==> config.mk <==
export PLATFORM = asap7
export DESIGN_NAME = montgomery_to_form_serial
export DESIGN_NICKNAME = d
export VERILOG_FILES = /design/src/rtl/montgomery_to_form_serial.sv
export SDC_FILE = /design/constraint.sdc
export NUM_CORES = 1
export LEC_CHECK = 0
export BUFFER_PORTS_ARGS = -buffer_cell BUFx2_ASAP7_75t_R
export CAP_MARGIN = 10
export CORE_UTILIZATION = 44
export CORNER = BC
export CTS_BUF_LIST = BUFx4_ASAP7_75t_R BUFx8_ASAP7_75t_R
export CTS_CLUSTER_SIZE = 40
export DETAILED_ROUTE_END_ITERATION = 10
export PLACE_DENSITY = 0.61
export SETUP_SLACK_MARGIN = 40.0
export SLEW_MARGIN = 20
export SYNTH_ARGS = -nofsm -noshare
export SYNTH_HDL_FRONTEND = slang
export SYNTH_SLANG_ARGS = --single-unit
==> constraint.sdc <==
# times in ps, capacitances in fF
create_clock -name clk_i -period 460 [get_ports clk_i]
set_clock_uncertainty 20 [all_clocks]
set_input_delay 92 -clock clk_i [delete_from_list [all_inputs] [get_ports clk_i]]
set_output_delay 92 -clock clk_i [all_outputs]
set_load 5 [all_outputs]
==> src/rtl/montgomery_to_form_serial.sv <==
// Serial Montgomery-form converter: result = (x * 2^k) mod m, one shift-and-reduce step per cycle.
// Latency: WIDTH + k cycles after the capture edge; operands that cannot be converted reach DONE in 1 cycle.
// Backpressure: none; start_i is honoured only in IDLE/DONE, and DONE holds the result until restarted.
module montgomery_to_form_serial #(
  parameter int WIDTH = 64
) (
  input  logic             clk_i,
  input  logic             rst_i,
  input  logic             start_i,
  input  logic [WIDTH-1:0] x_i,
  input  logic [WIDTH-1:0] m_i,
  input  logic [WIDTH-1:0] m_bl_i,
  output logic [WIDTH-1:0] result_o,
  output logic             valid_o,
  output logic             busy_o,
  output logic             err_o
);

  // Counter must reach WIDTH-1 in REDUCE and up to WIDTH-1 in SCALE (k <= WIDTH).
  localparam int CW = (WIDTH > 1) ? $clog2(WIDTH + 1) : 1;
  localparam logic [CW-1:0]    RED_LAST = CW'(WIDTH - 1);
  localparam logic [WIDTH-1:0] K_MAX    = WIDTH'(WIDTH);

  typedef enum logic [1:0] {
    S_IDLE   = 2'd0,
    S_REDUCE = 2'd1,
    S_SCALE  = 2'd2,
    S_DONE   = 2'd3
  } state_t;

  state_t r_state;
  state_t w_state_nxt;

  // Captured operands; r_x is shifted left so its MSB is always the next bit to fold in.
  logic [WIDTH-1:0] r_x;
  logic [WIDTH-1:0] r_m;
  logic [WIDTH-1:0] r_k;
  // One spare bit: 2*acc + bit can reach 2m-1, which needs WIDTH+1 bits before the subtract.
  logic [WIDTH:0]   r_acc;
  logic [CW-1:0]    r_cnt;
  logic             r_err;

  logic             w_start;
  logic             w_in_illegal;
  logic             w_red_last;
  logic             w_scl_last;
  logic             w_bit;
  logic [WIDTH:0]   w_dbl;
  logic [WIDTH:0]   w_mext;
  logic [WIDTH:0]   w_step;

  // A new request is accepted only while no conversion is running.
  assign w_start      = start_i && ((r_state == S_IDLE) || (r_state == S_DONE));

  // Operands that cannot be converted: zero modulus or an exponent beyond the datapath width.
  assign w_in_illegal = (m_i == '0) || (m_bl_i > K_MAX);

  assign w_red_last   = (r_cnt == RED_LAST);
  assign w_scl_last   = ((WIDTH'(r_cnt) + WIDTH'(1)) == r_k);

  // REDUCE folds in the operand MSB-first; SCALE is a pure doubling.
  assign w_bit        = (r_state == S_REDUCE) && r_x[WIDTH-1];
  assign w_dbl        = (r_acc << 1) | {{WIDTH{1'b0}}, w_bit};
  assign w_mext       = {1'b0, r_m};
  // acc < m before each step, so 2*acc + bit < 2m and a single subtract restores acc < m.
  assign w_step       = (w_dbl >= w_mext) ? (w_dbl - w_mext) : w_dbl;

  // State register.
  always_ff @(posedge clk_i) begin
    if (rst_i) begin
      r_state <= S_IDLE;
    end else begin
      r_state <= w_state_nxt;
    end
  end

  // Next-state selection and state-decoded outputs.
  always_comb begin
    w_state_nxt = r_state;
    valid_o     = 1'b0;
    busy_o      = 1'b0;
    err_o       = 1'b0;
    result_o    = '0;
    case (r_state)
      S_IDLE: begin
        if (w_start) begin
          w_state_nxt = w_in_illegal ? S_DONE : S_REDUCE;
        end
      end
      S_REDUCE: begin
        busy_o = 1'b1;
        if (w_red_last) begin
          w_state_nxt = (r_k == '0) ? S_DONE : S_SCALE;
        end
      end
      S_SCALE: begin
        busy_o = 1'b1;
        if (w_scl_last) begin
          w_state_nxt = S_DONE;
        end
      end
      S_DONE: begin
        valid_o  = 1'b1;
        err_o    = r_err;
        result_o = r_err ? '0 : r_acc[WIDTH-1:0];
        if (w_start) begin
          w_state_nxt = w_in_illegal ? S_DONE : S_REDUCE;
        end
      end
      default: begin
        w_state_nxt = S_IDLE;
      end
    endcase
  end

  // Operand capture, accumulator update and step counter.
  always_ff @(posedge clk_i) begin
    if (rst_i) begin
      r_x   <= '0;
      r_m   <= '0;
      r_k   <= '0;
      r_acc <= '0;
      r_cnt <= '0;
      r_err <= 1'b0;
    end else begin
      case (r_state)
        S_IDLE, S_DONE: begin
          if (w_start) begin
            r_x   <= x_i;
            r_m   <= m_i;
            r_k   <= m_bl_i;
            r_acc <= '0;
            r_cnt <= '0;
            r_err <= w_in_illegal;
          end
        end
        S_REDUCE: begin
          r_acc <= w_step;
          r_x   <= r_x << 1;
          r_cnt <= w_red_last ? '0 : (r_cnt + CW'(1));
        end
        S_SCALE: begin
          r_acc <= w_step;
          r_cnt <= r_cnt + CW'(1);
        end
        default: begin
          r_cnt <= '0;
        end
      endcase
    end
  end

endmodule

# Word level (Yosys, flattened, before mapping)
# Cells that the tools add are included.
[classes]
addsub = 3
magnitude_cmp = 2
eq_ne = 8
mux = 19
bitwise_logic = 1
n_reduce_logical = 13
[ops]
columns = ["cell", "n"]
rows = [
  ["$mux 64", 5],
  ["$pmux 64 s2", 2],
  ["$logic_not 64->1", 2],
  ["$ge 65x64->1", 1],
  ["$or 65x1->65", 1],
  ["$eq 8x64->1", 1],
  ["$gt 64x7->1 const B", 1],
  ["$sub 64x64->64", 1],
  ["$pmux 7 s3", 1],
  ["$mux 7", 2],
  ["$add 7x1->8 const B", 1],
  ["$mux 2", 4],
  ["$add 7x1->7 const B", 1],
  ["$eq 7x6->1 const B", 1],
  ["$pmux 2 s3", 1],
  ["$eq 2x2->1 const B", 2],
  ["$mux 1", 4],
  ["$ne 2x2->1 const B", 2],
  ["$reduce_and 2->1", 2],
  ["$reduce_or 2->1", 2],
  ["$reduce_and 3->1", 1],
  ["$eq 2x1->1 const B", 1],
  ["$logic_and 1x1->1", 2],
  ["$logic_not 2->1", 1],
  ["3 further kinds", 4],
]
[totals]
ff_bits = 266
inputBits = 195
output_inout_bits = 67

# Logic depth before layout (Yosys ltp)
# Gate-level depths: netlist of the first run.
[logic_depth]
depth_word = 6
depth_mapped = 15
ltp_nobuf = 13

# Worst setup path before layout of the first run
# Ideal clock, no wire load.
[synth_path]
path_kind = "register to register"
from = "register r_state[0]"
to = "register r_acc[62]"
setup_time_ps = 9.2
arrival_ps = 336.0
t_required_ps = 430.8
setup_slack_ps = 94.9
stages_incl_launch_ff = 16
path_cell_list = "DFFHQNx1 > BUFx3 > INVx3 > AO31x2 > INVx1 > FAx1 > MAJx2 > OA211x2 > OA31x2 > OA211x2 > BUFx6f > OA211x2 > OA211x2 > OA21x2 > OR4x1 > AO32x1"
[synth_between]
elab_chain_cells = 6
[synth_rtl]
columns = ["element", "line_no", "source"]
rows = [
  ["start, declared", "31", "state_t r_state;"],
  ["start signal, assigned", "73", "r_state <= w_state_nxt;"],
  ["$eq 2x1->1", "62, 126", ""],
  ["$logic_and 1x1->1", "62", "assign w_bit = (r_state == S_REDUCE) && r_x[WIDTH-1];"],
  ["$or 65x1->65", "63", "assign w_dbl = (r_acc << 1) | {{WIDTH{1'b0}}, w_bit};"],
  ["$sub 64x64->64 or $ge 65x64->1 (tied branches)", "66", "assign w_step = (w_dbl >= w_mext) ? (w_dbl - w_mext) : w_dbl;"],
  ["$mux 64", "66", ""],
  ["$pmux 64 s2", "126", "case (r_state)"],
  ["end signal, assigned", "138", "r_acc <= w_step;"],
  ["end signal, assigned", "143", "r_acc <= w_step;"],
  ["end, declared", "39", "logic [WIDTH:0] r_acc;"],
]
# Several ways; a longest one is shown, not always the timed one.
# A chain may end at the register's enable or synchronous reset.

# Final worst setup path of the first run
[layout_path]
from = "register r_state[1]"
to = "output busy_o"
[layout_between]
elab_chain_cells = 3
[layout_rtl]
columns = ["element", "line_no", "source"]
rows = [
  ["$eq 2x1->1 or $eq 2x2->1 (tied branches)", "84", "case (r_state)"],
  ["$reduce_or 2->1 (no line) (*)", "-", ""],
  ["$mux 1 (*)", "84", ""],
  ["end, declared", "15", "output logic busy_o,"],
]
# Mark *: on every way between the ends. The rest lies on a longest branch, timed or not.

==> summary.md, run 1 <==
| Metric | Value |
|---|---|
| Number of global-route vias before repair | 20400 |
| Gpl congestion | roughly 0.61 |
| Worst-skew pair later-pin latency | about 64 ps |
| Synth-to-Final Area Change | 9.38% |
| RSZ-0062 raised after global routing | no |
| Hold WS | 19.7 ps |
| Slew @ Worst Pin | 194 ps |
| Post-DRT Antenna Nets | 0 |
| CP Launch Type | register |
| Starting DRC count in detailed routing | 633 |
| Distinct cells, synth | 49 |
| Largest net degree at the start of global routing | 131 |
| Period Utilization, post-route | 0.874 |
| CTS Buf Count | 35 |
| CTS H-tree depth | 2 |
| Max-capacitance violation count | 0 |
| Die W | 27.2 µm |
| Vias per Instance | roughly 9 |
| Mapped Area | between 200 and 300 µm² |
| Cts hold-fix bufs | 0 |
| Syn Area/Cell | ~0.13 µm² |
| Crit Path Max Fanout | 26 |
| DIE HEIGHT | about 27 µm |
| Via count | 22800 |
| Dpl ws | 70.6 ps |
| Power per cell area | between 10000 and 15000 nW/µm² |
| Post-DP HPWL | around 6000 µm |
| M2 Wirelength | 2930 µm |
| Root buf cell | BUFx8 |
| Clock-pin slew on the worst setup and hold paths | 13 ps |
| Fin worst setup slack | 58.1 ps |
| Hold Crit Start | r_x[40] |
| Final hold violation count | 0 |
| Status | finished clean |
| Crit end category | output pin |
| Final setup fails | 0 |
| Final min period | around 400 ps |
| CP Data Required Time | 348 ps |
| Max clock buf depth | 3 |
| Total negative slack | 0 ps |
| Synthesis warning total | 1 |
| GR Util All Layers | 0.124 |
| Port Buffer Count | around 260 |
| Critical Path Start | r_state[1] |
| Critical Path AT | slightly below 300 ps |
| Starting Density | 0.446 |
| Layout cell share with drive strength beyond 1 | 0.420 |
| Reg2Reg Launch Point | r_m[16] |
| Gr ovfl total | 0 |
| DRC viols | 0 |
| Top-Level Pins | between 200 and 300 |
| Post-CTS setup buffer count | 0 |
| Fmax | between 2000 and 2500 MHz |
| CTS tree | built |
| FILL cells | approximately 3300 |
| First-pass GRT wire length | approximately 12000 µm |
| Setup CP Type | register to output pin |
| Clock sink count | approximately 270 |
| LEAKAGE | about 210 nW |
| Synthesized instance count | 2170 |
| Sequential fraction of the synthesis area | 0.279 |
| Drt total wl | 7880 µm |
| DIE AREA | about 740 µm² |
| Relative slew slack | 0.394 |
| Mapped Nets | 2366 |
| Diode count | 0 |
| Drt pass-1 iters | 4 |
| Routed len/inst | around 3 µm |
| M3 Wirelength | roughly 3700 µm |
| CTS resizes | 0 |
| M4 WL | 930 µm |
| Synthesized flop and latch total | approximately 270 |
| Core Region | ~620 µm² |
| Rows | 92 |
| Max Transition Viols Final | 0 |
| Maximum VDD drop | approximately 0.0031 V |
| Worst min path class | register to register |
| Layout Nets | 2541 |
[critical path, stage by stage, from the launching register on]
cell and delay, ps:
DFFHQNx1 57, INVx1 23, NAND2x1 26, AND2x2 51, INVx1 35, BUFx2 30
[report_power, final]
part           total (W)  internal (W)  switching (W)
Clock           0.000828      0.000483       0.000344
Sequential       0.00119       0.00106       0.000130
Combinational    0.00117      0.000558       0.000614
Total            0.00319       0.00210        0.00109
[synth_stat cells (all sizes together)]
library cell / count / share of area
AO221: 31 / 0.016
XOR2: 14 / 0.0081
NOR3: 3 / 0.0017
OA31: 9 / 0.0071
XNOR2: 122 / 0.072
AO21: 145 / 0.046
FA: 1 / 0.00073
AND3: 138 / 0.044
AO22: 18 / 0.0085
AOI21: 23 / 0.0096
OA211: 234 / 0.098
AO33: 1 / 0.00052
AND2: 150 / 0.048
AND5: 13 / 0.0054
INV: 123 / 0.020
OA33: 2 / 0.0010
AO32: 70 / 0.029
AOI221: 7 / 0.0051
AOI22: 1 / 0.00052
BUF: 148 / 0.044
AO31: 7 / 0.0059
OR4: 45 / 0.016
NAND3: 22 / 0.013
NOR2: 21 / 0.0066
OR2: 21 / 0.0066
AND4: 47 / 0.017
AO222: 3 / 0.0019
OR5: 15 / 0.0063
OA21: 64 / 0.023
OAI22: 4 / 0.0021
OAI21: 36 / 0.015
OR3: 46 / 0.014
MAJ: 26 / 0.012
NAND2: 217 / 0.068
AOI211: 68 / 0.043
DFFHQN: 266 / 0.28
OA22: 7 / 0.0037
AO211: 2 / 0.0017
[registers in the layout (all words and copies together), names as in the netlist]
register / cells
r_acc: 64
r_k: 64
r_m: 64
r_x: 64
r_cnt: 7
r_state: 2
r_err: 1
[worst paths after layout]
check	endpoint	slack, ps	cells past startpoint
hold reg to reg	r_x[40]	20	1
hold / removal	r_x[40]	20	1
setup reg to reg	r_acc[37]	73	11
setup / recovery	busy_o	58	5
[cells by family (layout without fill, tap and decap cells)]
kind of cell,Yosys count,in the layout,synth area share
flip-flops,266,266,0.279
buffers and inverters,271,470,0.0632
AO/OA/AOI/OAI,732,732,0.318
AND/OR/NAND/NOR,738,738,0.248
XOR/XNOR,136,136,0.0796
adder cells (fa/ha/maj),27,27,0.0130
[metrics by stage]
stage	instances	power [W]	instance area [µm²]	util
2_1_floorplan	2170	0.00222	278	-
3_3_place_gp	2538	0.00237	295	0.473
3_5_place_dp	2538	0.00237	295	0.473
4_1_cts	2599	0.00319	304	0.488
5_1_grt	2600	0.00328	305	0.488
6_report	2600	0.00319	305	0.488
[metal layers]
layer	track usage	share of wire
M2	0.289	0.37
M3	0.247	0.47
M4	0.0400	0.12
M5	0.0301	0.037
M6	0	0.00038
M7	0	0
[cells in the final DEF, fill, tap and decap left out, types with 22 or more instances in the layout]
cell	count
MAJx2	26
BUFx8	43
AOI211x1	68
OA21x2	64
AO221x1	31
NAND3x1	22
XNOR2x1	24
OR3x1	46
DFFHQNx1	266
INVx1	119
AO21x1	145
AND4x1	46
AO32x1	69
OR4x1	45
OA211x2	234
XNOR2x2	98
AOI21x1	23
BUFx2	261
NAND2x1	214
AND2x2	147
OAI21x1	36
AND3x1	137
[layout make-up]
type                    instances  area (µm²)  area share
multi-input cells            1633         183       0.602
flip-flops and latches        266        77.6       0.255
repair buffers                286        22.2      0.0729
clock buffers                  54        8.65      0.0284
well taps                     231        6.74      0.0221
inverters                     123        5.47      0.0180
clock inverters                 7       0.525     0.00172
Note: power is estimated with default switching activity, not from simulation.
==> run 2, diff against run 1 <==
- ABC_AREA: default -> 1
- BUFFER_PORTS_ARGS: -buffer_cell BUFx2_ASAP7_75t_R -> default
- DONT_BUFFER_PORTS: default -> 1
- PLACE_DENSITY: 0.61 -> 0.57
- SETUP_SLACK_MARGIN: 40.0 -> 2.0
==> summary.md, run 2 <==
| Metric | Value |
|---|---|
| Status | finished clean |
| Cell breakdown of the critical path | INVx2 -> NOR2x1 -> NOR2x2 -> BUFx6f -> INVx1 |
| Adder-cell share of the synthesized area | 0.00189 |
| Fmax | approximately 2300 MHz |
| Reg2Reg Launch Point | r_acc[3] |
| Gr ovfl total | 0 |
| DIE HEIGHT | 28.8 µm |
| Routed len/inst | approximately 2.7 µm |
| Synthesized instance count | ~2700 |
| DRC viols | 0 |
| Number of global-route vias before repair | 21000 |
| Compound-Gate Fraction of Synth Area | 0.328 |
| Final setup fails | 0 |
| Async S/R FF share, synth | 0 |
| Post-DP HPWL | between 6000 and 7000 µm |
| Synthesis warning total | 1 |
| Via count | 22500 |
| Distinct cells, synth | 37 |
| Die W | roughly 29 µm |
| Post-CTS setup buffer count | 0 |
| Synth top area share | 0.245 |
| Gpl congestion | around 0.61 |
| Worst min path class | primary input to register |
| Starting Density | 0.447 |
| Cts hold-fix bufs | 0 |
| Port Buffer Count | 0 |
| CP Launch Type | register |
| Mapped Nets | between 2000 and 3000 |
| Crit end category | output pin |
| CTS H-tree depth | 2 |
| CTS resizes | 0 |
| Critical Path AT | 320 ps |
| Sequential fraction of the synthesis area | 0.245 |
| Root buf cell | BUFx8 |
| Layout Nets | 2855 |
| Crit Path Max Fanout | 57 |
| FILL cells | about 3800 |
| XOR/XNOR share of the synthesized area | 0.0701 |
| GR Util All Layers | 0.112 |
| Synth Flop Type | DFFHQNx1 |
| Mapped Area | around 320 µm² |
| Post-synth top area cell | DFFHQNx1 |
| Max Transition Viols Final | 0 |
| Largest cells by area after synthesis | DFFHQNx1, AOI21x1, NAND2x1 |
| Worst-skew pair later-pin latency | 66 ps |
| Synth-to-Final Area Change | 2.59% |
| Simple-Gate Fraction of Synth Area | 0.271 |
| Max-capacitance violation count | 0 |
| Most frequent cells in the layout | AOI21x1, NAND2x1, NOR2x1 |
| Post-DRT Antenna Nets | 0 |
| Max clock buf depth | 3 |
| Starting DRC count in detailed routing | 397 |
| Diode count | 0 |
| Total negative slack | 0 ps |
| Period Utilization, post-route | 0.939 |
| Core Region | a little over 700 µm² |
| Slew @ Worst Pin | between 200 and 250 ps |
| Relative slew slack | 0.325 |
| Rows | 98 |
| Vias per Instance | between 7 and 8 |
| Drt pass-1 iters | 4 |
| Most frequent cell after synthesis | AOI21x1 |
| Post-synth top cells | AOI21x1, NAND2x1, INVx1 |
| Layout cell share with drive strength beyond 1 | 0.204 |
| Clock sink count | 266 |
| Final min period | around 430 ps |
| Top-Level Pins | 262 |
| Final hold violation count | 0 |
| Clock-pin slew on the worst setup and hold paths | between 10 and 15 ps |
| Critical Path Start | r_state[0] |
| CTS tree | built |
| First-pass GRT wire length | about 12000 µm |
| CP Data Required Time | roughly 350 ps |
| Setup CP Type | register to output pin |
| Largest net degree at the start of global routing | roughly 190 |
| Crit path max-delay family | buffers and inverters |
| Slowest cell on the critical path | NOR2x1 |
| Drt total wl | 7850 µm |
| Hold Crit Start | m_bl_i[59] |
| DIE AREA | 829 µm² |
| Synthesized flop and latch total | roughly 270 |
| Slowest cell delay on critical path | approximately 52 ps |
| Syn Area/Cell | ~0.12 µm² |
| CTS Buf Count | 36 |
| RSZ-0062 raised after global routing | no |
| Most common cell after layout, fill and taps aside | AOI21x1 |
| WP buf/inv | 3 |
| Largest family of logic cells by synthesized area | compound AO/OA/AOI/OAI gates |
[run 2: layer usage]
layer	routed length [µm]	track usage	up-vias
M1	-	-	8775
M2	3090	0.257	12500
M3	3760	0.227	997
M4	697	0.0371	231
M5	299	0.0254	2
M6	0	0	0
M7	0	0	-
[run 2: cell families (layout without fill, tap and decap cells)]
kind of cell / after synthesis / count (layout)
DFF: 266 / 266
AOI/OAI and AO/OA: 935 / 935
xor gates and xnor gates: 138 / 138
adders and majority gates: 4 / 4
and+or+nand+nor: 925 / 925
buffers and inverters: 466 / 415
[run 2: stage by stage]
step / hold WS, ps / instances / util / setup WS, ps / area, µm²
final: 8.99 / 2929 / 0.458 / 28.2 / 324
after global routing: 3.59 / 2929 / 0.458 / 18.3 / 324
after CTS: 2.28 / 2928 / 0.458 / 26.2 / 324
after detailed placement: 15.9 / 2866 / 0.444 / 96.2 / 314
after global placement: 15.5 / 2866 / 0.444 / 96.9 / 314
after floorplan: 14.4 / 2734 / - / 157 / 316
[run 2: final timing paths]
check	to	slack [ps]	cells after the start
max	busy_o	28	5
min	r_k[59]	9	1
max reg2reg	r_acc[39]	71	14
min reg2reg	r_x[1]	16	1
[run 2: layout make-up]
cell class / count / area (µm²) / share of cell area
multi-input cells: 2002 / 212 / 0.654
flip-flops and latches: 266 / 77.6 / 0.239
inverters: 325 / 14.4 / 0.0445
clock buffers: 53 / 8.62 / 0.0266
well taps: 246 / 7.17 / 0.0221
repair buffers: 28 / 3.32 / 0.0103
clock inverters: 9 / 0.919 / 0.00283
Power of run 2 is left out: the tool's default activity adds up to more than one toggle a clock period on the data nets, which glitch-free logic cannot reach.
==> run 3, diff against run 2 <==
- clock period: 460 -> 520 ps (I/O delays scaled with it)
==> summary.md, run 3 (synthesis results as in run 2) <==
| Metric | Value |
|---|---|
| Status | finished clean |
| Final min period | ~430 ps |
| Critical Path AT | approximately 300 ps |
| Max Transition Viols Final | 0 |
| Global Route M4 Usage | 0.0418 |
| Clock-pin slew on the worst setup and hold paths | between 10 and 15 ps |
| Diode count | 0 |
| DIE AREA | ~830 µm² |
| Most common cell after layout, fill and taps aside | AOI21x1 |
| CP Data Required Time | between 300 and 400 ps |
| Fmax | roughly 2300 MHz |
| Setup CP Type | register to output pin |
| Die W | around 29 µm |
| Starting DRC count in detailed routing | around 220 |
| Starting Density | 0.447 |
| Final hold violation count | 0 |
| Post-DRT Antenna Nets | 0 |
| M2 Use GR | 0.253 |
| Cts hold-fix bufs | 0 |
| Root buf cell | BUFx8 |
| Global routing's busiest layer | M2 |
| FILL cells | about 3700 |
| Max-capacitance violation count | 0 |
| DRC viols | 0 |
| Clock sink count | 266 |
| Largest net degree at the start of global routing | between 150 and 200 |
| CP Launch Type | register |
| Period Utilization, post-route | 0.819 |
| Gpl congestion | between 0.6 and 0.7 |
| CTS tree | built |
| R2r setup slk | ~140 ps |
| Vias per Instance | around 7.6 |
| Rows | 98 |
| Drt total wl | 7880 µm |
| Crit Path Max Fanout | 19 |
| Via count | 22400 |
| Port Buffer Count | 0 |
| CTS Buf Count | 35 |
| Total negative slack | 0 ps |
| Final core area utilization | 0.459 |
| Core Region | between 700 and 800 µm² |
| M3 GRT Util | 0.228 |
| Gr ovfl total | 0 |
| GR Util All Layers | 0.113 |
| Post-CTS setup buffer count | 0 |
| Worst-skew pair later-pin latency | about 67 ps |
| Final setup fails | 0 |
| Drt pass-1 iters | 4 |
| Layout cell share with drive strength beyond 1 | 0.206 |
| Most frequent cells in the layout | AOI21x1, NAND2x1, NOR2x1 |
| Relative slew slack | 0.205 |
| Post-DP HPWL | about 6300 µm |
| Number of global-route vias before repair | ~21000 |
| Crit end category | output pin |
| CTS H-tree depth | 2 |
| Slew @ Worst Pin | 254 ps |
| Routed len/inst | 2.69 µm |
| RSZ-0062 raised after global routing | no |
| DIE HEIGHT | about 29 µm |
| First-pass GRT wire length | roughly 12000 µm |
| Synth-to-Final Area Change | 2.84% |
| Flip-flop and latch area | 77.6 µm² |
| Multi-input combinational cell area | 212 µm² |
| Layout Nets | 2859 |
| CTS resizes | 0 |
| DP Area | between 300 and 400 µm² |
| Worst min path class | register to register |
| Top-Level Pins | 262 |
| Design Area, Final | approximately 320 µm² |
| Max clock buf depth | 3 |
| Hold WS | around 16 ps |
-- run 3: changes by cell type in the layout (fill, tap and decap cells not counted) --
cell          previous run  this run
BUFx8                   44        38
CKINVDCx6p67             1         0
BUFx3                   18        19
BUFx4                    9        15
BUFx16f                  0         4
INVx6                    0         2
INVx3                    4         5
INVx5                    1         0
-- run 3: metrics by stage --
stage          setup WS (ps)  instances
2_1_floorplan            217       2734
3_3_place_gp             134       2867
3_5_place_dp             133       2867
4_1_cts                 94.2       2930
5_1_grt                 83.2       2935
6_report                94.3       2935
-- run 3: layer usage --
layer | share of wire | wire (µm)
M7 | 0 | 0
M6 | 0 | 0
M5 | 0.039 | 309
M4 | 0.096 | 757
M3 | 0.48 | 3770
M2 | 0.39 | 3050
-- run 3: layout make-up --
type                            count  share of cell area
Clock buffer                       53              0.0252
Clock inverter                     10             0.00238
Inverter                          325              0.0444
Multi-Input combinational cell   2002               0.653
Sequential cell                   266               0.239
Tap cell                          246              0.0221
Timing Repair Buffer               33              0.0144
-- run 3: worst paths after layout --
| kind | cells past startpoint | to | from |
|---|---|---|---|
| worst max-delay path | 4 | result_o[42] | r_state[1] |
| worst min-delay path | 1 | r_x[18] | r_x[18] |
| worst max register to register | 8 | r_x[36] | r_state[0] |
| worst min register to register | 1 | r_x[18] | r_x[18] |
-- run 3: worst max-delay path, cell delays in order (launching register included) --
cell and delay [ps]:
DFFHQNx1 54, NOR2x1 37, NAND2x2 55, BUFx6f 29, NOR2x1 31
Power of run 3 is left out for the same reason.
